--- src/rtl/fifo_pkg.sv ---
`default_nettype none
// ============================================================================
// Module      : fifo_pkg
// Description : Shared constants and helpers for the synchronous FIFO family.
//               c_DEFAULT_DATA_W / c_DEFAULT_DEPTH : default geometry
//               clog2()                            : ceiling log2 for sizing
// Revision    : 1.0 - initial release
// ============================================================================
package fifo_pkg;

    localparam int c_DEFAULT_DATA_W = 8;
    localparam int c_DEFAULT_DEPTH  = 16;

    // Ceiling log2; clog2(1) = 0, clog2(2) = 1, clog2(16) = 4.
    function automatic int clog2(input int value);
        int r_bits;
        int r_rem;
        r_bits = 0;
        r_rem  = value - 1;
        while (r_rem > 0) begin
            r_bits = r_bits + 1;
            r_rem  = r_rem >> 1;
        end
        return r_bits;
    endfunction

endpackage : fifo_pkg
`default_nettype wire

--- src/rtl/fifo_mem.sv ---
`default_nettype none
// ============================================================================
// Module      : fifo_mem
// Description : Simple dual-port RAM, DEPTH x DATA_W. Synchronous write port,
//               synchronous read port with a registered output that holds its
//               value when no read is issued.
// Ports       : clk      - clock
//               rst      - synchronous active-low reset (read register only)
//               i_we     - write enable
//               i_waddr  - write address
//               i_wdata  - write data
//               i_re     - read enable
//               i_raddr  - read address
//               o_rdata  - registered read data
// Revision    : 1.0 - initial release
// ============================================================================
module fifo_mem #(
    parameter int DATA_W = 8,
    parameter int DEPTH  = 16,
    parameter int ADDR_W = 4
) (
    input  logic              clk,
    input  logic              rst,
    input  logic              i_we,
    input  logic [ADDR_W-1:0] i_waddr,
    input  logic [DATA_W-1:0] i_wdata,
    input  logic              i_re,
    input  logic [ADDR_W-1:0] i_raddr,
    output logic [DATA_W-1:0] o_rdata
);

    logic [DATA_W-1:0] r_mem [DEPTH];
    logic [DATA_W-1:0] r_rdata;

    // Storage is deliberately left out of reset so it maps onto plain RAM.
    always_ff @(posedge clk) begin
        if (i_we) begin
            r_mem[i_waddr] <= i_wdata;
        end
    end

    always_ff @(posedge clk) begin
        if (!rst) begin
            r_rdata <= '0;
        end else if (i_re) begin
            r_rdata <= r_mem[i_raddr];
        end
    end

    assign o_rdata = r_rdata;

endmodule : fifo_mem
`default_nettype wire

--- src/rtl/fifo_sync_param.sv ---
`default_nettype none
// ============================================================================
// Module      : fifo_sync_param
// Description : Parametrised single-clock FIFO with occupancy count,
//               programmable almost-full/almost-empty thresholds, registered
//               read data with valid strobe and overflow/underflow pulses.
// Ports       : clk          - clock, rising edge
//               rst          - synchronous reset, active-low
//               w_en/in_data - write request and data
//               r_en         - read request
//               out_data     - registered read data
//               rd_valid     - out_data holds a newly read word
//               full/empty/almost_full/almost_empty - registered flags
//               count        - occupancy 0..DEPTH
//               overflow     - one-cycle pulse: write rejected
//               underflow    - one-cycle pulse: read rejected
// Revision    : 1.0 - initial release
// ============================================================================
module fifo_sync_param
    import fifo_pkg::*;
#(
    parameter int DATA_W    = c_DEFAULT_DATA_W,
    parameter int DEPTH     = c_DEFAULT_DEPTH,
    parameter int AF_THRESH = DEPTH - 2,
    parameter int AE_THRESH = 2
) (
    input  logic                   clk,
    input  logic                   rst,
    input  logic                   w_en,
    input  logic [DATA_W-1:0]      in_data,
    input  logic                   r_en,
    output logic [DATA_W-1:0]      out_data,
    output logic                   rd_valid,
    output logic                   full,
    output logic                   empty,
    output logic                   almost_full,
    output logic                   almost_empty,
    output logic [clog2(DEPTH):0]  count,
    output logic                   overflow,
    output logic                   underflow
);

    localparam int ADDR_W = clog2(DEPTH);
    localparam int CNT_W  = ADDR_W + 1;

    localparam logic [CNT_W-1:0] c_DEPTH_CNT = CNT_W'(DEPTH);
    localparam logic [CNT_W-1:0] c_AF_CNT    = CNT_W'(AF_THRESH);
    localparam logic [CNT_W-1:0] c_AE_CNT    = CNT_W'(AE_THRESH);

    // Elaboration-time parameter checks.
    if ((DEPTH < 2) || ((DEPTH & (DEPTH - 1)) != 0)) begin : g_bad_depth
        $error("fifo_sync_param: DEPTH must be a power of 2 and >= 2");
    end
    if ((AF_THRESH < 1) || (AF_THRESH > DEPTH)) begin : g_bad_af
        $error("fifo_sync_param: AF_THRESH must be in 1..DEPTH");
    end
    if ((AE_THRESH < 0) || (AE_THRESH > DEPTH - 1)) begin : g_bad_ae
        $error("fifo_sync_param: AE_THRESH must be in 0..DEPTH-1");
    end
    if (DATA_W < 1) begin : g_bad_width
        $error("fifo_sync_param: DATA_W must be >= 1");
    end

    logic [ADDR_W-1:0] r_wr_ptr;
    logic [ADDR_W-1:0] r_rd_ptr;
    logic [CNT_W-1:0]  r_count;
    logic              r_full;
    logic              r_empty;
    logic              r_almost_full;
    logic              r_almost_empty;
    logic              r_rd_valid;
    logic              r_overflow;
    logic              r_underflow;

    logic              w_rd_acc;
    logic              w_wr_acc;
    logic [CNT_W-1:0]  w_count_nxt;

    // A read frees a slot on the same edge, so a write at full is accepted
    // when paired with a read. At empty there is no bypass: the read fails.
    assign w_rd_acc = r_en && !r_empty;
    assign w_wr_acc = w_en && (!r_full || w_rd_acc);

    always_comb begin
        w_count_nxt = r_count;
        case ({w_wr_acc, w_rd_acc})
            2'b10:   w_count_nxt = r_count + CNT_W'(1);
            2'b01:   w_count_nxt = r_count - CNT_W'(1);
            default: w_count_nxt = r_count;
        endcase
    end

    always_ff @(posedge clk) begin
        if (!rst) begin
            r_wr_ptr       <= '0;
            r_rd_ptr       <= '0;
            r_count        <= '0;
            r_full         <= 1'b0;
            r_empty        <= 1'b1;
            r_almost_full  <= 1'b0;
            r_almost_empty <= 1'b1;
            r_rd_valid     <= 1'b0;
            r_overflow     <= 1'b0;
            r_underflow    <= 1'b0;
        end else begin
            if (w_wr_acc) begin
                r_wr_ptr <= r_wr_ptr + ADDR_W'(1);
            end
            if (w_rd_acc) begin
                r_rd_ptr <= r_rd_ptr + ADDR_W'(1);
            end
            r_count        <= w_count_nxt;
            // Flags are taken from the next count so they move with count.
            r_full         <= (w_count_nxt == c_DEPTH_CNT);
            r_empty        <= (w_count_nxt == '0);
            r_almost_full  <= (w_count_nxt >= c_AF_CNT);
            r_almost_empty <= (w_count_nxt <= c_AE_CNT);
            r_rd_valid     <= w_rd_acc;
            r_overflow     <= w_en && !w_wr_acc;
            r_underflow    <= r_en && !w_rd_acc;
        end
    end

    // Writes are masked during reset so a reset edge never touches storage.
    fifo_mem #(
        .DATA_W (DATA_W),
        .DEPTH  (DEPTH),
        .ADDR_W (ADDR_W)
    ) u_mem (
        .clk     (clk),
        .rst     (rst),
        .i_we    (w_wr_acc && rst),
        .i_waddr (r_wr_ptr),
        .i_wdata (in_data),
        .i_re    (w_rd_acc),
        .i_raddr (r_rd_ptr),
        .o_rdata (out_data)
    );

    assign rd_valid     = r_rd_valid;
    assign full         = r_full;
    assign empty        = r_empty;
    assign almost_full  = r_almost_full;
    assign almost_empty = r_almost_empty;
    assign count        = r_count;
    assign overflow     = r_overflow;
    assign underflow    = r_underflow;

endmodule : fifo_sync_param
`default_nettype wire

--- config.mk ---
export PLATFORM = ihp-sg13g2
export DESIGN_NAME = fifo_sync_param
export DESIGN_NICKNAME = d
export VERILOG_FILES = /design/src/rtl/fifo_pkg.sv /design/src/rtl/fifo_mem.sv /design/src/rtl/fifo_sync_param.sv
export SDC_FILE = /design/constraint.sdc
export NUM_CORES = 1
export LEC_CHECK = 0
export BUFFER_PORTS_ARGS = -buffer_cell sg13g2_buf_2
export CORE_AREA = 20 20 171 203
export DETAILED_ROUTE_END_ITERATION = 16
export DIE_AREA = 0 0 191 223
export PLACE_DENSITY_LB_ADDON = 0.12
export SYNTH_ARGS = -nofsm -noshare
export SYNTH_HDL_FRONTEND = slang
export SYNTH_SLANG_ARGS = --single-unit
--- constraint.sdc ---
create_clock -name clk -period 3.1 [get_ports clk]
set_input_delay 0.31 -clock clk [delete_from_list [all_inputs] [get_ports clk]]
set_output_delay 0.31 -clock clk [all_outputs]
set_load 0.01 [all_outputs]
--- ihp-sg13g2_excerpts/config.mk ---
# From ihp-sg13g2/config.mk (excerpt)
# The design's config.mk overrides what is set with ?=.
export DONT_USE_CELLS += \
sg13g2_lgcp_1 \
sg13g2_sighold \
sg13g2_slgcp_1 \
sg13g2_dfrbp_2
export MIN_ROUTING_LAYER    ?= Metal2
export MAX_ROUTING_LAYER    ?= Metal5
--- ihp-sg13g2_excerpts/tech.lef ---
# From ihp-sg13g2/lef/sg13g2_tech.lef (excerpt)
LAYER Metal1
  TYPE ROUTING ;
  DIRECTION HORIZONTAL ;
  PITCH 0.42 ;
  WIDTH 0.16 ;
END Metal1
LAYER Metal2
  TYPE ROUTING ;
  DIRECTION VERTICAL ;
  PITCH 0.48 ;
  WIDTH 0.20 ;
END Metal2
LAYER Metal3
  TYPE ROUTING ;
  DIRECTION HORIZONTAL ;
  PITCH 0.42 ;
  WIDTH 0.20 ;
END Metal3
LAYER Metal4
  TYPE ROUTING ;
  DIRECTION VERTICAL ;
  PITCH 0.48 ;
  WIDTH 0.20 ;
END Metal4
LAYER Metal5
  TYPE ROUTING ;
  DIRECTION HORIZONTAL ;
  PITCH 0.42 ;
  WIDTH 0.20 ;
END Metal5
# From ihp-sg13g2/lef/sg13g2_stdcell.lef (excerpt)
SITE CoreSite
  CLASS CORE ;
  SIZE 0.48 BY 3.78 ;
END CoreSite
--- ihp-sg13g2_excerpts/setRC.tcl ---
# From ihp-sg13g2/setRC.tcl (excerpt)
# kohm/um and pF/um, for estimates until the routed wires are extracted.
set_layer_rc -layer Metal2 -resistance 2.53519E-03 -capacitance 1.69121E-04
set_layer_rc -layer Metal3 -resistance 1.54329E-03 -capacitance 1.82832E-04
set_layer_rc -layer Metal4 -resistance 6.31424E-04 -capacitance 1.66454E-04
set_layer_rc -layer Metal5 -resistance 6.84051E-04 -capacitance 8.57431E-05
set_wire_rc -signal -resistance 2.07259E-03 -capacitance 1.73072E-04
set_wire_rc -clock -resistance 2.48603E-03 -capacitance 1.44812E-04
--- ihp-sg13g2_excerpts/cells.lib ---
/* An excerpt, not the whole library; the values are those that the flow read. It holds, for a
   selection of cell families, the type with the most instances after synthesis of run 1. Some cells
   of the worst setup path after layout of run 1 are included. Some of that path's arcs have their
   delay table, in full. Of an arc's conditions, only those that set its delay on the path are kept.
   The other tables are samples, cut to their first index points. Other cells, attributes and tables
   are omitted. */
/* ihp-sg13g2/lib/sg13g2_stdcell_typ_1p20V_25C.lib */
library (sg13g2_stdcell_typ_1p20V_25C) {
  delay_model : table_lookup;
  capacitive_load_unit (1,pf);
  leakage_power_unit : "1pW";
  time_unit : "1ns";
  voltage_unit : "1V";
  input_threshold_pct_fall : 50;
  input_threshold_pct_rise : 50;
  nom_temperature : 25;
  nom_voltage : 1.2;
  output_threshold_pct_fall : 50;
  output_threshold_pct_rise : 50;
  slew_lower_threshold_pct_fall : 20;
  slew_lower_threshold_pct_rise : 20;
  slew_upper_threshold_pct_fall : 80;
  slew_upper_threshold_pct_rise : 80;
  operating_conditions (sg13g2_stdcell_typ_1p20V_25C) {
    process : 1;
    temperature : 25;
    voltage : 1.2;
  }
  power_lut_template (POWER_7x7ds1) {
    variable_1 : input_transition_time;
    variable_2 : total_output_net_capacitance;
  }
  lu_table_template (TIMING_DELAY_7x7ds1) {
    variable_1 : input_net_transition;
    variable_2 : total_output_net_capacitance;
  }
  power_lut_template (passive_POWER_7x1ds1) {
    variable_1 : input_transition_time;
  }
  cell (sg13g2_a21oi_1) {
    area : 9.072;
    cell_leakage_power : 114.477;
    pin (Y) {
      direction : "output";
      function : "!((A1*A2)+B1)";
      max_capacitance : 0.3;
    }
    pin (A1) {
      direction : "input";
      capacitance : 0.00301392;
    }
    pin (A2) {
      direction : "input";
      capacitance : 0.00304949;
    }
    pin (B1) {
      direction : "input";
      capacitance : 0.00287829;
    }
  }
  cell (sg13g2_a21oi_2) {
    area : 14.5152;
    pin (Y) {
      direction : "output";
      function : "!((A1*A2)+B1)";
      max_capacitance : 0.6;
      timing () {
        related_pin : "A2";
        timing_sense : negative_unate;
        timing_type : combinational;
        cell_rise (TIMING_DELAY_7x7ds1) {
          index_1 ("0.0186, 0.0966, 0.174, 0.3294, 0.6408, 1.263, 2.5074");
          index_2 ("0.001, 0.0468, 0.078, 0.1296, 0.216, 0.36, 0.6");
          values ( \
            "0.0509954, 0.185723, 0.276053, 0.425305, 0.674506, 1.09062, 1.78287", \
            "0.0785486, 0.218856, 0.309313, 0.458601, 0.708429, 1.12431, 1.81796", \
            "0.0945351, 0.246691, 0.338073, 0.487466, 0.737381, 1.15398, 1.84574", \
            "0.115043, 0.29586, 0.39299, 0.545452, 0.796008, 1.21197, 1.90491", \
            "0.139365, 0.374467, 0.487033, 0.653668, 0.913164, 1.33236, 2.02566", \
            "0.166534, 0.485578, 0.62723, 0.82579, 1.11708, 1.55978, 2.26214", \
            "0.203125, 0.633946, 0.824522, 1.08217, 1.43557, 1.9471, 2.70491" \
          );
        }
      }
    }
    pin (A1) {
      direction : "input";
      capacitance : 0.00581304;
    }
    pin (A2) {
      direction : "input";
      capacitance : 0.00608028;
    }
    pin (B1) {
      direction : "input";
      capacitance : 0.00564011;
    }
  }
  cell (sg13g2_buf_1) {
    area : 7.2576;
    cell_leakage_power : 110.317;
    pin (X) {
      direction : "output";
      function : "A";
      max_capacitance : 0.3;
    }
    pin (A) {
      direction : "input";
      capacitance : 0.00226339;
    }
  }
  cell (sg13g2_dfrbpq_1) {
    area : 48.9888;
    cell_leakage_power : 510.516;
    pin (Q) {
      direction : "output";
      function : "IQ";
      max_capacitance : 0.3;
    }
    pin (CLK) {
      direction : "input";
      capacitance : 0.00276968;
      internal_power () {
        rise_power (passive_POWER_7x1ds1) {
          index_1 ("0.0186, 0.0966, 0.174");
          values ( \
            "0.0110468, 0.0106605, 0.0106869" \
          );
        }
      }
    }
    pin (D) {
      direction : "input";
      capacitance : 0.00141962;
    }
    pin (RESET_B) {
      direction : "input";
      capacitance : 0.00508666;
    }
    ff (IQ,IQN) {
      clear : "RESET_B'";
      clocked_on : "CLK";
      next_state : "D";
    }
  }
  cell (sg13g2_mux2_1) {
    area : 18.144;
    cell_leakage_power : 246.339;
    pin (X) {
      direction : "output";
      function : "(!S*A0)+(S*A1)";
      max_capacitance : 0.3;
      timing () {
        related_pin : "S";
        timing_sense : negative_unate;
        timing_type : combinational;
        when : "(A0 * !A1)";
        cell_fall (TIMING_DELAY_7x7ds1) {
          index_1 ("0.0186, 0.0966, 0.174, 0.3294, 0.6408, 1.263, 2.5074");
          index_2 ("0.001, 0.0234, 0.039, 0.0648, 0.108, 0.18, 0.3");
          values ( \
            "0.138607, 0.204684, 0.240811, 0.299048, 0.395457, 0.555442, 0.821987", \
            "0.171992, 0.237997, 0.274246, 0.332492, 0.428918, 0.58914, 0.855724", \
            "0.193266, 0.259153, 0.295551, 0.353757, 0.450214, 0.610351, 0.876965", \
            "0.223782, 0.289763, 0.326061, 0.384371, 0.480781, 0.640974, 0.90745", \
            "0.268417, 0.334422, 0.370815, 0.429111, 0.525507, 0.685743, 0.952196", \
            "0.330238, 0.396961, 0.433315, 0.491585, 0.588106, 0.748273, 1.01484", \
            "0.412935, 0.481315, 0.517845, 0.576458, 0.672935, 0.833431, 1.0999" \
          );
        }
      }
      internal_power () {
        related_pin : "S";
        rise_power (POWER_7x7ds1) {
          index_1 ("0.0186, 0.0966, 0.174");
          index_2 ("0.001, 0.0234");
          values ( \
            "0.00907677, 0.00945737", \
            "0.00898543, 0.00934673", \
            "0.00895423, 0.00924473" \
          );
        }
      }
    }
    pin (A0) {
      direction : "input";
      capacitance : 0.00278055;
    }
    pin (A1) {
      direction : "input";
      capacitance : 0.00288461;
    }
    pin (S) {
      direction : "input";
      capacitance : 0.00505031;
    }
  }
  cell (sg13g2_nand2b_1) {
    area : 9.072;
    pin (Y) {
      direction : "output";
      function : "!(!A_N*B)";
      max_capacitance : 0.3;
      timing () {
        related_pin : "A_N";
        timing_sense : positive_unate;
        timing_type : combinational;
        cell_fall (TIMING_DELAY_7x7ds1) {
          index_1 ("0.0186, 0.0966, 0.174, 0.3294, 0.6408, 1.263, 2.5074");
          index_2 ("0.001, 0.0234, 0.039, 0.0648, 0.108, 0.18, 0.3");
          values ( \
            "0.0626503, 0.158686, 0.222765, 0.32854, 0.505194, 0.799829, 1.29049", \
            "0.0948581, 0.191487, 0.25572, 0.361616, 0.538731, 0.83314, 1.32399", \
            "0.11484, 0.211766, 0.276001, 0.381948, 0.558875, 0.853438, 1.34449", \
            "0.142651, 0.240671, 0.305152, 0.411212, 0.588038, 0.882696, 1.37386", \
            "0.179495, 0.280579, 0.34457, 0.450354, 0.627321, 0.922105, 1.41301", \
            "0.224471, 0.333789, 0.397423, 0.502937, 0.67897, 0.973889, 1.46451", \
            "0.27708, 0.403655, 0.467955, 0.573956, 0.750569, 1.04411, 1.53455" \
          );
        }
      }
    }
    pin (A_N) {
      direction : "input";
      capacitance : 0.00224218;
    }
    pin (B) {
      direction : "input";
      capacitance : 0.00302537;
    }
  }
  cell (sg13g2_nor2_1) {
    area : 7.2576;
    cell_leakage_power : 82.9235;
    pin (Y) {
      direction : "output";
      function : "!(A+B)";
      max_capacitance : 0.3;
    }
    pin (A) {
      direction : "input";
      capacitance : 0.00304068;
    }
    pin (B) {
      direction : "input";
      capacitance : 0.00291906;
    }
  }
}
==> Word level (Yosys, flattened, before mapping) <==
Memory sizes are Yosys's and may differ from the RTL's. A register that Yosys moved wholly into a read port is not among the register bits.
Cells that the tools add are included.
{ "op_classes": {"n_addsub": 4, "n_mul": 0, "n_div": 0, "order_cmp": 2, "n_eq_ne": 3, "shifts": 0, "muxes": 3, "bitwise_logic": 0, "reduce_logical": 12} }
{ "ops": {"columns": ["cell", "count"], "rows": [
  ["$pmux W5 S2", 1],
  ["$add A4 B1 Y4 const B", 2],
  ["$add A5 B1 Y5 const B", 1],
  ["$eq A5 B5 Y1 const B", 1],
  ["$ge A5 B4 Y1 const B", 1],
  ["$le A5 B2 Y1 const B", 1],
  ["$logic_and A1 B1 Y1", 5],
  ["$logic_not A1 Y1", 5],
  ["$logic_not A5 Y1", 1],
  ["$sub A5 B1 Y5 const B", 1],
  ["$eq A2 B1 Y1 const B", 1],
  ["$eq A2 B2 Y1 const B", 1],
  ["$mux W1", 2],
  ["$logic_or A1 B1 Y1", 1]
]} }
{ "totals": {"reg_bits": 20, "latch_bits": 0, "ram_bits": 128, "romBits": 0, "in_bits": 12, "output_inout_bits": 20, "wordCells": 35, "memories": 1} }
{ "mem_list": {"columns": ["name", "depth", "word_bits", "rd", "rd_clocked_by_memory_dff", "write_ports", "line", "source"], "rows": [
  ["u_mem.r_mem", 16, 8, 1, 1, 1, "fifo_mem.sv:32", "logic [DATA_W-1:0] r_mem [DEPTH];"]
]} }

==> Logic depth before layout (Yosys ltp) <==
Gate-level depths: netlist of run 1.
{ "logic_depth": {"word_depth": 7, "depth_mapped": 7, "depth_no_buf": 5} }

==> Cells and area by module <==
Synthesis of run 1 repeated with hierarchy kept, for this count alone.
{ "unflattened": {"cells_unflattened": 603, "area_unflattened_um2": 13989.0} }
{ "by_module_without_submodules": {"columns": ["mod", "instances", "cells_per_inst", "area_per_inst_um2", "seq_area_each_um2"], "rows": [
  ["fifo_mem", 1, 487, 11996.8, 6662.5],
  ["fifo_sync_param", 1, 116, 1992.2, 979.8]
]} }

==> Least setup slack after synthesis of run 1 <==
Ideal clock, no wire load.
{ "synth_timing": {"path_kind": "input to register", "from": "input port r_en", "to": "memory u_mem.r_mem[4][0]", "setup_time_ns": 0.122, "t_arrival_ns": 1.131, "required_ns": 2.978, "setup_slack_ns": 1.847, "cell_stages": 7, "n_path_buf": 2, "cell_sequence": "nand2b_1 > buf_4 > a21oi_2 > nand4_1 > nor3_2 > buf_4 > mux2_1"} }
{ "synth_via": {"elab_chain_cells": 6} }
{ "synth_rtl": {"columns": ["element", "line", "source"], "rows": [
  ["start: declaration", "fifo_sync_param.sv:31", "input logic r_en,"],
  ["$logic_and A1 B1 Y1", "fifo_sync_param.sv:81", "assign w_rd_acc = r_en && !r_empty;"],
  ["$logic_or A1 B1 Y1", "fifo_sync_param.sv:82", "assign w_wr_acc = w_en && (!r_full || w_rd_acc);"],
  ["$logic_and A1 B1 Y1", "fifo_sync_param.sv:82", null],
  ["$logic_and A1 B1 Y1", "fifo_sync_param.sv:132", ".i_we (w_wr_acc && rst),"],
  ["$mux W1", "fifo_mem.sv:37", "if (i_we) begin"],
  ["$mux W1 (not written as such)", "fifo_mem.sv:38", "r_mem[i_waddr] <= i_wdata;"],
  ["end: declaration", "fifo_mem.sv:32", null]
]} }
Every way passes these cells.

==> Worst setup path after layout of run 1 <==
{ "layout_timing": {"from": "register r_empty (netlist: empty)", "to": "memory u_mem.r_mem[6][1]"} }
{ "layout_via": {"elab_chain_cells": 7} }
{ "layout_rtl": {"columns": ["element", "line", "source"], "rows": [
  ["start: declaration", "fifo_sync_param.sv:68", "logic r_empty;"],
  ["start signal: assignment", "fifo_sync_param.sv:115", "r_empty <= (w_count_nxt == '0);"],
  ["$logic_not A1 Y1", "fifo_sync_param.sv:81", null],
  ["$logic_and A1 B1 Y1", "fifo_sync_param.sv:81", null],
  ["$logic_or A1 B1 Y1", "fifo_sync_param.sv:82", null],
  ["$logic_and A1 B1 Y1", "fifo_sync_param.sv:82", null],
  ["$logic_and A1 B1 Y1", "fifo_sync_param.sv:132", null],
  ["$mux W1", "fifo_mem.sv:37", null],
  ["$mux W1 (not written as such)", "fifo_mem.sv:38", null]
]} }
Every way passes these cells.

==> The excerpt's cells in the synthesized netlist of run 1 <==
{ "synth_cell_usage": {"columns": ["cell", "count", "total_area_um2"], "rows": [
  ["dfrbpq_1", 156, 7642.3],
  ["mux2_1", 140, 2540.2],
  ["buf_1", 30, 217.7],
  ["nor2_1", 28, 203.2],
  ["a21oi_1", 14, 127.0],
  ["nand2b_1", 5, 45.4],
  ["a21oi_2", 1, 14.5],
  ["other types (26)", 161, 2530.7],
  ["all cells", 535, 13320.9]
]} }

==> Slew, load and delay along the final worst setup path of run 1 <==
With extracted wires. A load is pins plus wire; the timer also models wire resistance, so a delay can differ from the table's value at that load.
{ "layout_path_start": {"path_kind": "register to register", "launch_clk_at_ns": 0.3694} }
{ "layout_path_arcs": {"columns": ["cell", "arc", "edges", "input_wire_delay_ns", "input_transition_ns", "load_pF", "cell_delay_ns", "out_arrival_ns"], "rows": [
  ["dfrbpq_1", "CLK -> Q", "rise -> fall", 0.0000, 0.0248, 0.0198, 0.2031, 0.5725],
  ["nand2b_1", "A_N -> Y", "fall -> fall", 0.0004, 0.0686, 0.0402, 0.2483, 0.8211],
  ["a21oi_2", "A2 -> Y", "fall -> rise", 0.0010, 0.2352, 0.0264, 0.1929, 1.0150],
  ["nand4_1", "D -> Y", "rise -> fall", 0.0004, 0.1487, 0.0153, 0.2391, 1.2545],
  ["nor2_1", "B -> Y", "fall -> rise", 0.0002, 0.2047, 0.0822, 0.5894, 1.8440],
  ["mux2_1", "S -> X", "rise -> fall", 0.0033, 0.6802, 0.0037, 0.2803, 2.1276]
]} }
{ "layout_capture": {"t_arrival_ns": 2.1276, "required_ns": 3.3468, "setup_slack_ns": 1.2191} }

==> results.sh, run 1 <==
export IMPL_yosysWarnings=1
export IMPL_overflow=0
export IMPL_wl_metal2_mm=12.1
export IMPL_clock_skew_ps=9.77
export IMPL_tightest_slew_ps=680
export IMPL_cts_sinks=156
export IMPL_nFillCells=1297
export IMPL_rows=47
export IMPL_wl_mm=22.4
export IMPL_antenna_found_initial=0
export IMPL_via_per_inst=5.89
export IMPL_postLayoutCoreUtil_pct=59.9
export IMPL_port_buffers=31
export IMPL_nWellTaps=0
export IMPL_slew_headroom_pct=72.9
export IMPL_synth_ff_type="dfrbpq_1"
export IMPL_root_buffer="buf_8"
export IMPL_grt_max_degree=17
export IMPL_fp_dieH_um=223
export IMPL_coreArea_mm2=0.0268
export IMPL_arrival_ps=2130
export IMPL_cts_max_level=5
export IMPL_netlist_area_mm2=0.0133
export IMPL_pre_cts_slack_ps=1060
export IMPL_ctsResizeCount=0
export IMPL_place_congestion=0.490
export IMPL_setup_tns_ps=0
export IMPL_synth_top_area_cell="dfrbpq_1"
export IMPL_instances_no_fill=759
export IMPL_synth_top_area_share_pct=57.4
export IMPL_finalHoldViolCount=0
export IMPL_routed_wl_metal4_um=379
export IMPL_multi_input_area_mm2=0.00513
export IMPL_cap_viol_max_count=0
export IMPL_ant_nets=0
export IMPL_cp_start_kind="register"
export IMPL_critPathKind="reg2reg"
export IMPL_clockBufferDepth=3
export IMPL_dp_hpwl_mm=16.3
export IMPL_crit_fanout=8
export IMPL_drt_first_iter_violations=184
export IMPL_syn_inst=535
export IMPL_vias=4467
export IMPL_dieArea_mm2=0.0426
export IMPL_drc=0
export IMPL_rsz0062_at_grt="false"
export IMPL_grt_pass1_wl_mm=34.5
export IMPL_cts_setup_buffers=0
export IMPL_whs_path_depth=2
export IMPL_synth_area_leaders="dfrbpq_1, mux2_1, mux4_1"
export IMPL_powerDensity_mw_per_mm2=358
export IMPL_status="finished with violations"
export IMPL_worstSetupEndpointType="register"
export IMPL_min_path_type="in2reg"
export IMPL_final_nets=769
export IMPL_cts_tree="done"
export IMPL_power_total_uw=5740
export IMPL_clk_pin_slew_ps=20
export IMPL_layout_common_cells="dfrbpq_1, tiehi, mux2_1"
export IMPL_final_period_utilization_pct=60.7
export IMPL_drive_above_1_share_pct=11.2
export IMPL_reg2reg_depth=5
export IMPL_synth_seq_area_share_pct=57.4
export IMPL_worstSkewPairLatency_ps=370
export IMPL_cts_buffers=49
export IMPL_leakage_uw=0.779
export IMPL_dp_cells=706
export IMPL_die_w_um=191
export IMPL_min_period_ps=1880
export IMPL_post_route_worst_setup_slack_ps=1220
export IMPL_timing_fmax_mhz=532
export IMPL_ir_drop_v=0.00575
export IMPL_slew_viol_final=0
export IMPL_gr_usage_all_layers_pct=7.38
export IMPL_drv_fanout=1
export IMPL_violations="fanout limit"
export IMPL_ys_ff_latch=156
export IMPL_wl_metal3_mm=9.86
export IMPL_setup_violations_final=0
export IMPL_syn_avg_cell_area_um2=24.9
export IMPL_cp_required_ps=3350
export IMPL_diodes=0
export IMPL_synth_cell_types=33
export IMPL_wl_per_cell_um=29.5
export IMPL_grt_pass1_vias=4792
export IMPL_hold_buffers=0
export IMPL_area_sequential_mm2=0.00764
export IMPL_initial_core_util_pct=49.7
export IMPL_area_growth_pct=20.4
export IMPL_first_pass_iters=4
export IMPL_top_layer_used="Metal4"
export IMPL_io_pins=32
cells by family after synthesis:
group                  count (synthesis)  synth area share (%)
multiplexers                         171                  27.9
flip-flops                           156                  57.4
AND/OR/NAND/NOR                       92                  6.17
buffers and inverters                 62                  4.10
AO/OA/AOI/OAI                         42                  3.17
XOR/XNOR                              11                  1.20
other                                  1                0.0545
worst max-delay path: stages (launching register included):
cell      delay, ps
dfrbpq_1        200
nand2b_1        250
a21oi_2         190
nand4_1         240
nor2_1          590
mux2_1          280
final timing paths:
path / start / end / slack (ps)
max reg2reg: empty$_SDFF_PN1_ / u_mem.r_mem[6][1]$_DFFE_PP_ / 1220
min reg2reg: u_mem.r_mem[9][4]$_DFFE_PP_ / u_mem.r_mem[9][4]$_DFFE_PP_ / 310
max: empty$_SDFF_PN1_ / u_mem.r_mem[6][1]$_DFFE_PP_ / 1220
min: r_en / underflow$_SDFF_PN0_ / 130
where the power goes:
part	total, uW	internal [uW]	switching [uW]
Clock	2200	1530	664
Combinational	473	276	197
Sequential	3070	2990	80.0
Total	5740	4800	940
synthesized netlist by cell type, types with 4 or more instances:
master      n
nand4_1     5
buf_4       9
dfrbpq_1  156
nand2_1    11
a21oi_1    14
nand2b_1    5
nor2_1     28
buf_2      15
mux2_1    140
mux4_1     31
nand3_1    11
xnor2_1     7
inv_1       7
a22oi_1    10
o21ai_1    13
buf_1      30
xor2_1      4
nor2b_1    13
state kept, by name, indices dropped and copies added (netlist names):
name / cells
r_wr_ptr: 4
empty: 1
full: 1
r_rd_ptr: 4
overflow: 1
count: 5
u_mem.r_mem: 128
u_mem.o_rdata: 8
almost_empty: 1
almost_full: 1
rd_valid: 1
underflow: 1
metal layers:
| metal | vias up | track usage, % |
|---|---|---|
| Metal1 | 2369 | - |
| Metal2 | 2027 | 19.0 |
| Metal3 | 71 | 11.4 |
| Metal4 | 0 | 0.0214 |
| Metal5 | - | 0 |
metrics by stage:
stage	hold slack (ps)	cell area, um^2
after floorplan	297	14400
after global placement	307	14500
after detailed placement	308	14500
after CTS	111	16000
after global routing	108	16000
final	133	16000
cell type report:
cell class | count | area share (%)
timing repair buffer | 71 | 3.56
tie | 156 | 7.06
sequential | 156 | 47.7
multi-input combinational | 316 | 32.0
clock inverter | 4 | 0.136
clock buffer | 49 | 9.38
inverter | 7 | 0.238
Note: power is estimated with default switching activity, not from simulation.
==> inputs of run 2 (changes only) <==
ABC_AREA = 1   (was unset)
CORE_AREA = 20 20 172 205   (was 20 20 171 203)
DIE_AREA = 0 0 192 225   (was 0 0 191 223)
clock period = 1.85 ns   (was 3.1 ns; I/O delays follow)
==> run 2 against run 1 <==
Net effect:
- the flow still finishes with violations (fanout limit)
- die area grew 1.4%
- cell area grew 2.1%
- first-iteration DRC count grew 63%
- flip-flop and latch count is the same
- clock power grew 67%
- non-clock buffer count grew 49
- sequential share of layout area shrank 0.96 points
==> results.sh, run 2 <==
export IMPL_status="finished with violations"
export IMPL_violations="fanout limit"
export IMPL_grt_max_degree=17
export IMPL_critPathKind="in2reg"
export IMPL_fp_dieH_um=225
export IMPL_instances_no_fill=1087
export IMPL_syn_avg_cell_area_um2=16.4
export IMPL_synth_most_common_cell="nand2_1"
export IMPL_diodes=0
export IMPL_powerDensity_mw_per_mm2=568
export IMPL_clockBufferDepth=3
export IMPL_drt_first_iter_violations=299
export IMPL_pre_cts_slack_ps=281
export IMPL_worstSkewPairLatency_ps=370
export IMPL_cts_sinks=156
export IMPL_top_register="u_mem.r_mem"
export IMPL_coreArea_mm2=0.0275
export IMPL_cts_max_level=5
export IMPL_final_common_cell="nand2_1"
export IMPL_drc=0
export IMPL_cp_slowest_stage_delay_ps=350
export IMPL_tightest_slew_ps=377
export IMPL_syn_inst=826
export IMPL_antenna_found_initial=0
export IMPL_io_pins=32
export IMPL_drive_above_1_share_pct=8.92
export IMPL_cap_viol_max_count=0
export IMPL_initial_core_util_pct=49.3
export IMPL_worstSetupEndpointType="register"
export IMPL_ctsResizeCount=0
export IMPL_wl_mm=26.1
export IMPL_synth_top_cells_by_count="nand2_1, o21ai_1, dfrbpq_1, nand3_1, nand2b_1"
export IMPL_gr_usage_all_layers_pct=8.34
export IMPL_vias=6098
export IMPL_via_per_inst=5.61
export IMPL_synth_ff_type="dfrbpq_1"
export IMPL_area_growth_pct=20.7
export IMPL_clk_pin_slew_ps=20
export IMPL_min_period_ps=1610
export IMPL_cts_tree="done"
export IMPL_setup_tns_ps=0
export IMPL_finalHoldViolCount=0
export IMPL_rsz0062_at_grt="false"
export IMPL_setup_violations_final=0
export IMPL_synth_area_leaders="dfrbpq_1, o21ai_1, nand2_1"
export IMPL_dieArea_mm2=0.0432
export IMPL_reg2reg_depth=9
export IMPL_post_route_worst_setup_slack_ps=242
export IMPL_final_period_utilization_pct=86.9
export IMPL_place_congestion=0.480
export IMPL_cp_cell_sequence="dlygate4sd3_1 > buf_2 > nand2_2 > a21oi_2 > inv_2 > nor2_2 > buf_1 > nand3_1 > buf_4 > o21ai_1"
export IMPL_ir_drop_v=0.00651
export IMPL_final_nets=1097
export IMPL_whs_path_depth=2
export IMPL_drv_fanout=1
export IMPL_synth_cell_types=27
export IMPL_crit_family="buffers and inverters"
export IMPL_port_buffers=31
export IMPL_clock_skew_ps=5.73
export IMPL_leakage_uw=0.782
export IMPL_grt_pass1_vias=6246
export IMPL_cts_buffers=49
export IMPL_synth_seq_area_share_pct=56.4
export IMPL_netlist_area_mm2=0.0136
export IMPL_multi_input_area_mm2=0.00491
export IMPL_die_w_um=192
export IMPL_dp_cells=1032
export IMPL_rows=48
export IMPL_ys_ff_latch=156
export IMPL_crit_fanout=8
export IMPL_nWellTaps=0
export IMPL_timing_fmax_mhz=622
export IMPL_synth_top_area_cell="dfrbpq_1"
export IMPL_largest_reg_flops=128
export IMPL_first_pass_iters=4
export IMPL_cp_required_ps=2080
export IMPL_crit_cells=10
export IMPL_slew_headroom_pct=85.0
export IMPL_min_path_type="in2reg"
export IMPL_wl_per_cell_um=24.0
export IMPL_layout_common_cells="nand2_1, o21ai_1, dfrbpq_1, tiehi, buf_1"
export IMPL_slew_viol_final=0
export IMPL_grt_pass1_wl_mm=40.9
export IMPL_ant_nets=0
export IMPL_yosysWarnings=1
export IMPL_synth_top_area_share_pct=56.4
export IMPL_critPathSlowestCell="nand3_1"
export IMPL_cp_start_kind="input pin"
export IMPL_overflow=0
export IMPL_root_buffer="buf_8"
export IMPL_dp_hpwl_mm=19.8
export IMPL_area_sequential_mm2=0.00764
export IMPL_crit_buf_inv=5
export IMPL_nFillCells=1493
export IMPL_arrival_ps=1840
[run 2: cell types whose count changed after synthesis, moves of 26 or more]
cell	change
nand2_1	+163
o21ai_1	+144
a21oi_1	+26
mux4_1	-31
nand3_1	+61
mux2_1	-140
nand2b_1	+39
[run 2: power breakdown]
part | internal (uW) | total [uW] | switching (uW)
combinational | 239 | 632 | 393
clock | 2570 | 3680 | 1110
sequential | 4900 | 4990 | 91.6
[run 2: metrics by stage]
stage / power, uW / hold WS [ps] / util (%) / cell area (um^2)
floorplan: 5450 / 265 / - / 14700
global placement: 5650 / 276 / 53.8 / 14800
detailed placement: 5650 / 279 / 53.8 / 14800
CTS: 9340 / 1.77 / 59.5 / 16400
global route: 9610 / 4.97 / 59.5 / 16400
finish: 9300 / 23.7 / 59.5 / 16400
[run 2: final timing paths]
path	to	start	slack, ps
worst min-delay path	almost_empty$_SDFF_PN1_	rst	20
worst min register to register	u_mem.r_mem[8][7]$_DFFE_PP_	u_mem.r_mem[8][7]$_DFFE_PP_	280
worst max-delay path	u_mem.r_mem[4][5]$_DFFE_PP_	r_en	240
worst max register to register	u_mem.r_mem[4][5]$_DFFE_PP_	empty$_SDFF_PN1_	270
[run 2: kinds of logic (layout without fill, tap and decap cells)]
group           count (synthesis)  in the layout  synth area share (%)
buf+inv                        99            205                  7.40
flops                         156            156                  56.4
compound gates                217            217                  15.1
other cells                     1            156                0.0535
simple gates                  348            348                  20.6
xor+xnor                        5              5                 0.535
[run 2: layer usage]
layer	vias up	wire length [um]	GRT usage [%]
Metal2	2737	13500	20.4
Metal4	2	782	0
Metal1	3250	-	-
Metal5	-	3	0
Metal3	109	11800	13.6
[run 2: worst register-to-register path: stages, from the launching register on]
cell      delay, ps
dfrbpq_1        200
inv_4            30
nand2_2         110
a21oi_2         150
inv_2            80
nor2_2           80
buf_1           170
nand3_1         350
buf_4           190
o21ai_1          90
[run 2: timing repair]
item | 4_1_cts | 5_1_grt
setup buffers | 0 | 0
hold buffers | 2 | 0
hold endpoints to repair | 2 | 0
[run 2: cell type report]
cell class	count	share of cell area (%)
Sequential cell	156	46.7
Multi-Input combinational cell	570	30.0
Clock buffer	49	9.19
Tie cell	156	6.92
Timing Repair Buffer	120	5.98
Inverter	32	1.11
Clock inverter	4	0.133
==> inputs of run 3 (changes only) <==
CORE_AREA = 18 18 173 207   (was 20 20 172 205)
DIE_AREA = 0 0 191 225   (was 0 0 192 225)
SYNTH_HIERARCHICAL = 1   (was unset)
==> run 3 against run 2 <==
Net effect:
- the run still ends with fanout limit unresolved
- critical path type unchanged
- via count is 5.6% higher
- largest power group unchanged
- highest routed layer unchanged
- cell area up 4.9%
- flip-flop and latch count is the same
==> results.sh, run 3 <==
export IMPL_rows=49
export IMPL_cp_start_kind="input pin"
export IMPL_grt_pass1_vias=6470
export IMPL_synth_top_area_share_pct=53.7
export IMPL_crit_buf_inv=4
export IMPL_regToRegSetupSlack_ps=290
export IMPL_nFillCells=1591
export IMPL_syn_inst=918
export IMPL_cp_common_cell="buf_1"
export IMPL_wl_per_cell_um=22.2
export IMPL_multi_input_area_mm2=0.00557
export IMPL_synth_ff_type="dfrbpq_1"
export IMPL_dieArea_mm2=0.0430
export IMPL_whs_ps=44.2
export IMPL_drv_fanout=1
export IMPL_ir_drop_v=0.0145
export IMPL_timing_fmax_mhz=639
export IMPL_postLayoutCoreUtil_pct=60.0
export IMPL_final_period_utilization_pct=84.6
export IMPL_muxShareOfSynthArea_pct=0
export IMPL_overflow=0
export IMPL_cts_sinks=156
export IMPL_cap_viol_max_count=0
export IMPL_vias=6439
export IMPL_synth_most_common_cell="nand2_1"
export IMPL_largest_reg_flops=128
export IMPL_ys_ff_latch=156
export IMPL_final_common_cell="nand2_1"
export IMPL_gr_usage_all_layers_pct=8.47
export IMPL_ctsResizeCount=0
export IMPL_cp_slowest_stage_delay_ps=350
export IMPL_grt_max_degree=17
export IMPL_top_register="u_mem/r_mem"
export IMPL_regToRegEndpoint="u_mem/o_rdata[4]$_SDFFE_PN0P_"
export IMPL_tightest_slew_ps=314
export IMPL_whs_path_depth=3
export IMPL_slew_viol_final=0
export IMPL_area_sequential_mm2=0.00764
export IMPL_synth_compound_area_share_pct=9.53
export IMPL_synth_area_leaders="dfrbpq_1, nand2_1, o21ai_1"
export IMPL_reg2reg_depth=10
export IMPL_first_pass_iters=5
export IMPL_via_per_inst=5.39
export IMPL_yosysWarnings=4
export IMPL_cp_cell_sequence="dlygate4sd3_1 > buf_2 > nand2_2 > a21oi_2 > and2_1 > nand3_1 > buf_1 > nor2b_1 > buf_1 > nand2_1 > o21ai_1"
export IMPL_cts_max_level=5
export IMPL_clockBufferDepth=3
export IMPL_critPathSlowestCell="dlygate4sd3_1"
export IMPL_min_period_ps=1560
export IMPL_r2r_start="r_rd_ptr[2]$_SDFFE_PN0P_"
export IMPL_drc=0
export IMPL_rsz0062_at_grt="false"
export IMPL_crit_family="buffers and inverters"
export IMPL_cts_tree="done"
export IMPL_holdPathEnd="u_mem/r_mem[0][0]$_DFFE_PP_"
export IMPL_powerDensity_mw_per_mm2=565
export IMPL_root_buffer="buf_8"
export IMPL_cts_buffers=49
export IMPL_coreArea_mm2=0.0286
export IMPL_synth_top_cells_by_count="nand2_1, dfrbpq_1, o21ai_1, nand3_1, nor2_1"
export IMPL_finalHoldViolCount=0
export IMPL_status="finished with violations"
export IMPL_die_w_um=191
export IMPL_worstSkewPairLatency_ps=380
export IMPL_synth_comb_area_leader="simple AND/OR/NAND/NOR gates"
export IMPL_synth_simple_area_share_pct=29.0
export IMPL_arrival_ps=1800
export IMPL_clock_skew_ps=11.4
export IMPL_antenna_found_initial=0
export IMPL_place_congestion=0.463
export IMPL_leakage_uw=0.798
export IMPL_setup_tns_ps=0
export IMPL_io_pins=32
export IMPL_drive_above_1_share_pct=10.8
export IMPL_syn_avg_cell_area_um2=15.5
export IMPL_nWellTaps=0
export IMPL_netlist_area_mm2=0.0142
export IMPL_ant_nets=0
export IMPL_slew_headroom_pct=87.5
export IMPL_place_area_mm2=0.0156
export IMPL_area_growth_pct=20.7
export IMPL_final_nets=1205
export IMPL_dp_hpwl_mm=19.9
export IMPL_critPathKind="in2reg"
export IMPL_drt_first_iter_violations=350
export IMPL_port_buffers=31
export IMPL_initial_core_util_pct=49.7
export IMPL_synth_top_area_cell="dfrbpq_1"
export IMPL_wl_mm=26.6
export IMPL_setup_violations_final=0
export IMPL_layout_common_cells="nand2_1, dfrbpq_1, tiehi"
export IMPL_cp_required_ps=2090
export IMPL_violations="fanout limit"
export IMPL_synthXorXnorAreaFrac_pct=0.612
export IMPL_clk_pin_slew_ps=20
export IMPL_crit_fanout=8
export IMPL_worstSetupEndpointType="register"
export IMPL_synth_seq_area_share_pct=53.7
export IMPL_synth_cell_types=28
export IMPL_min_from="in_data[0]"
export IMPL_grt_pass1_wl_mm=41.8
export IMPL_final_area_mm2=0.0172
export IMPL_diodes=0
export IMPL_fp_dieH_um=225
export IMPL_min_path_type="in2reg"
-- run 3: power by group --
part           switching, uW  internal, uW
clock network           1150          2570
logic                    530           381
registers                101          4960
-- run 3: final cells by class --
type,count,area share (%)
Timing Repair Buffer,123,5.81
Tie cell,156,6.60
Clock inverter,4,0.127
Inverter,51,1.75
Clock buffer,49,8.76
Sequential cell,156,44.5
Multi-Input combinational cell,656,32.4
-- run 3: metal layers --
layer	track usage (%)	share of wire [%]	vias up	routed length [um]
Metal3	13.3	43	99	11300
Metal5	0	0.023	-	6
Metal2	21.4	55	2851	14500
Metal1	-	-	3485	-
Metal4	0	2.7	4	704
-- run 3: kinds of logic (layout without fill, tap and decap cells) --
group / count (synthesis) / after routing
XOR/XNOR: 6 / 6
buffers and inverters: 104 / 227
flip-flops: 156 / 156
AND/OR/NAND/NOR: 503 / 503
AO/OA/AOI/OAI: 147 / 147
other: 2 / 156
-- run 3: timing repair --
item	4_1_cts	5_1_grt
endpoints found under the hold margin	7	0
setup endpoints to repair	0	0
setup buffers	0	0
hold buffers	5	0
-- run 3: per-stage QoR --
step	instances	setup slack [ps]	total power, uW
CTS	1195	301	9730
global placement	1137	327	5980
floorplan	1072	633	5720
global route	1195	145	10000
finish	1195	285	9690
detailed placement	1137	308	5990
-- run 3: tightest hold or removal path, delay by kind of cell --
kind / cells / cell delay (ps)
buf+inv: 2 / 120
compound gates: 1 / 70
-- run 3: how the worst max path moves through the flow --
stage               depth (start not counted)                       endpoint                startpoint
CTS                                        10    u_mem/r_mem[5][6]$_DFFE_PP_          empty$_SDFF_PN1_
finish                                     11    u_mem/r_mem[5][7]$_DFFE_PP_                      r_en
floorplan                                  10    u_mem/r_mem[5][7]$_DFFE_PP_          empty$_SDFF_PN1_
global route                               10  u_mem/o_rdata[4]$_SDFFE_PN0P_  r_rd_ptr[2]$_SDFFE_PN0P_
global placement                           11  u_mem/o_rdata[5]$_SDFFE_PN0P_  r_rd_ptr[2]$_SDFFE_PN0P_
detailed placement                         10    u_mem/r_mem[5][7]$_DFFE_PP_                      r_en
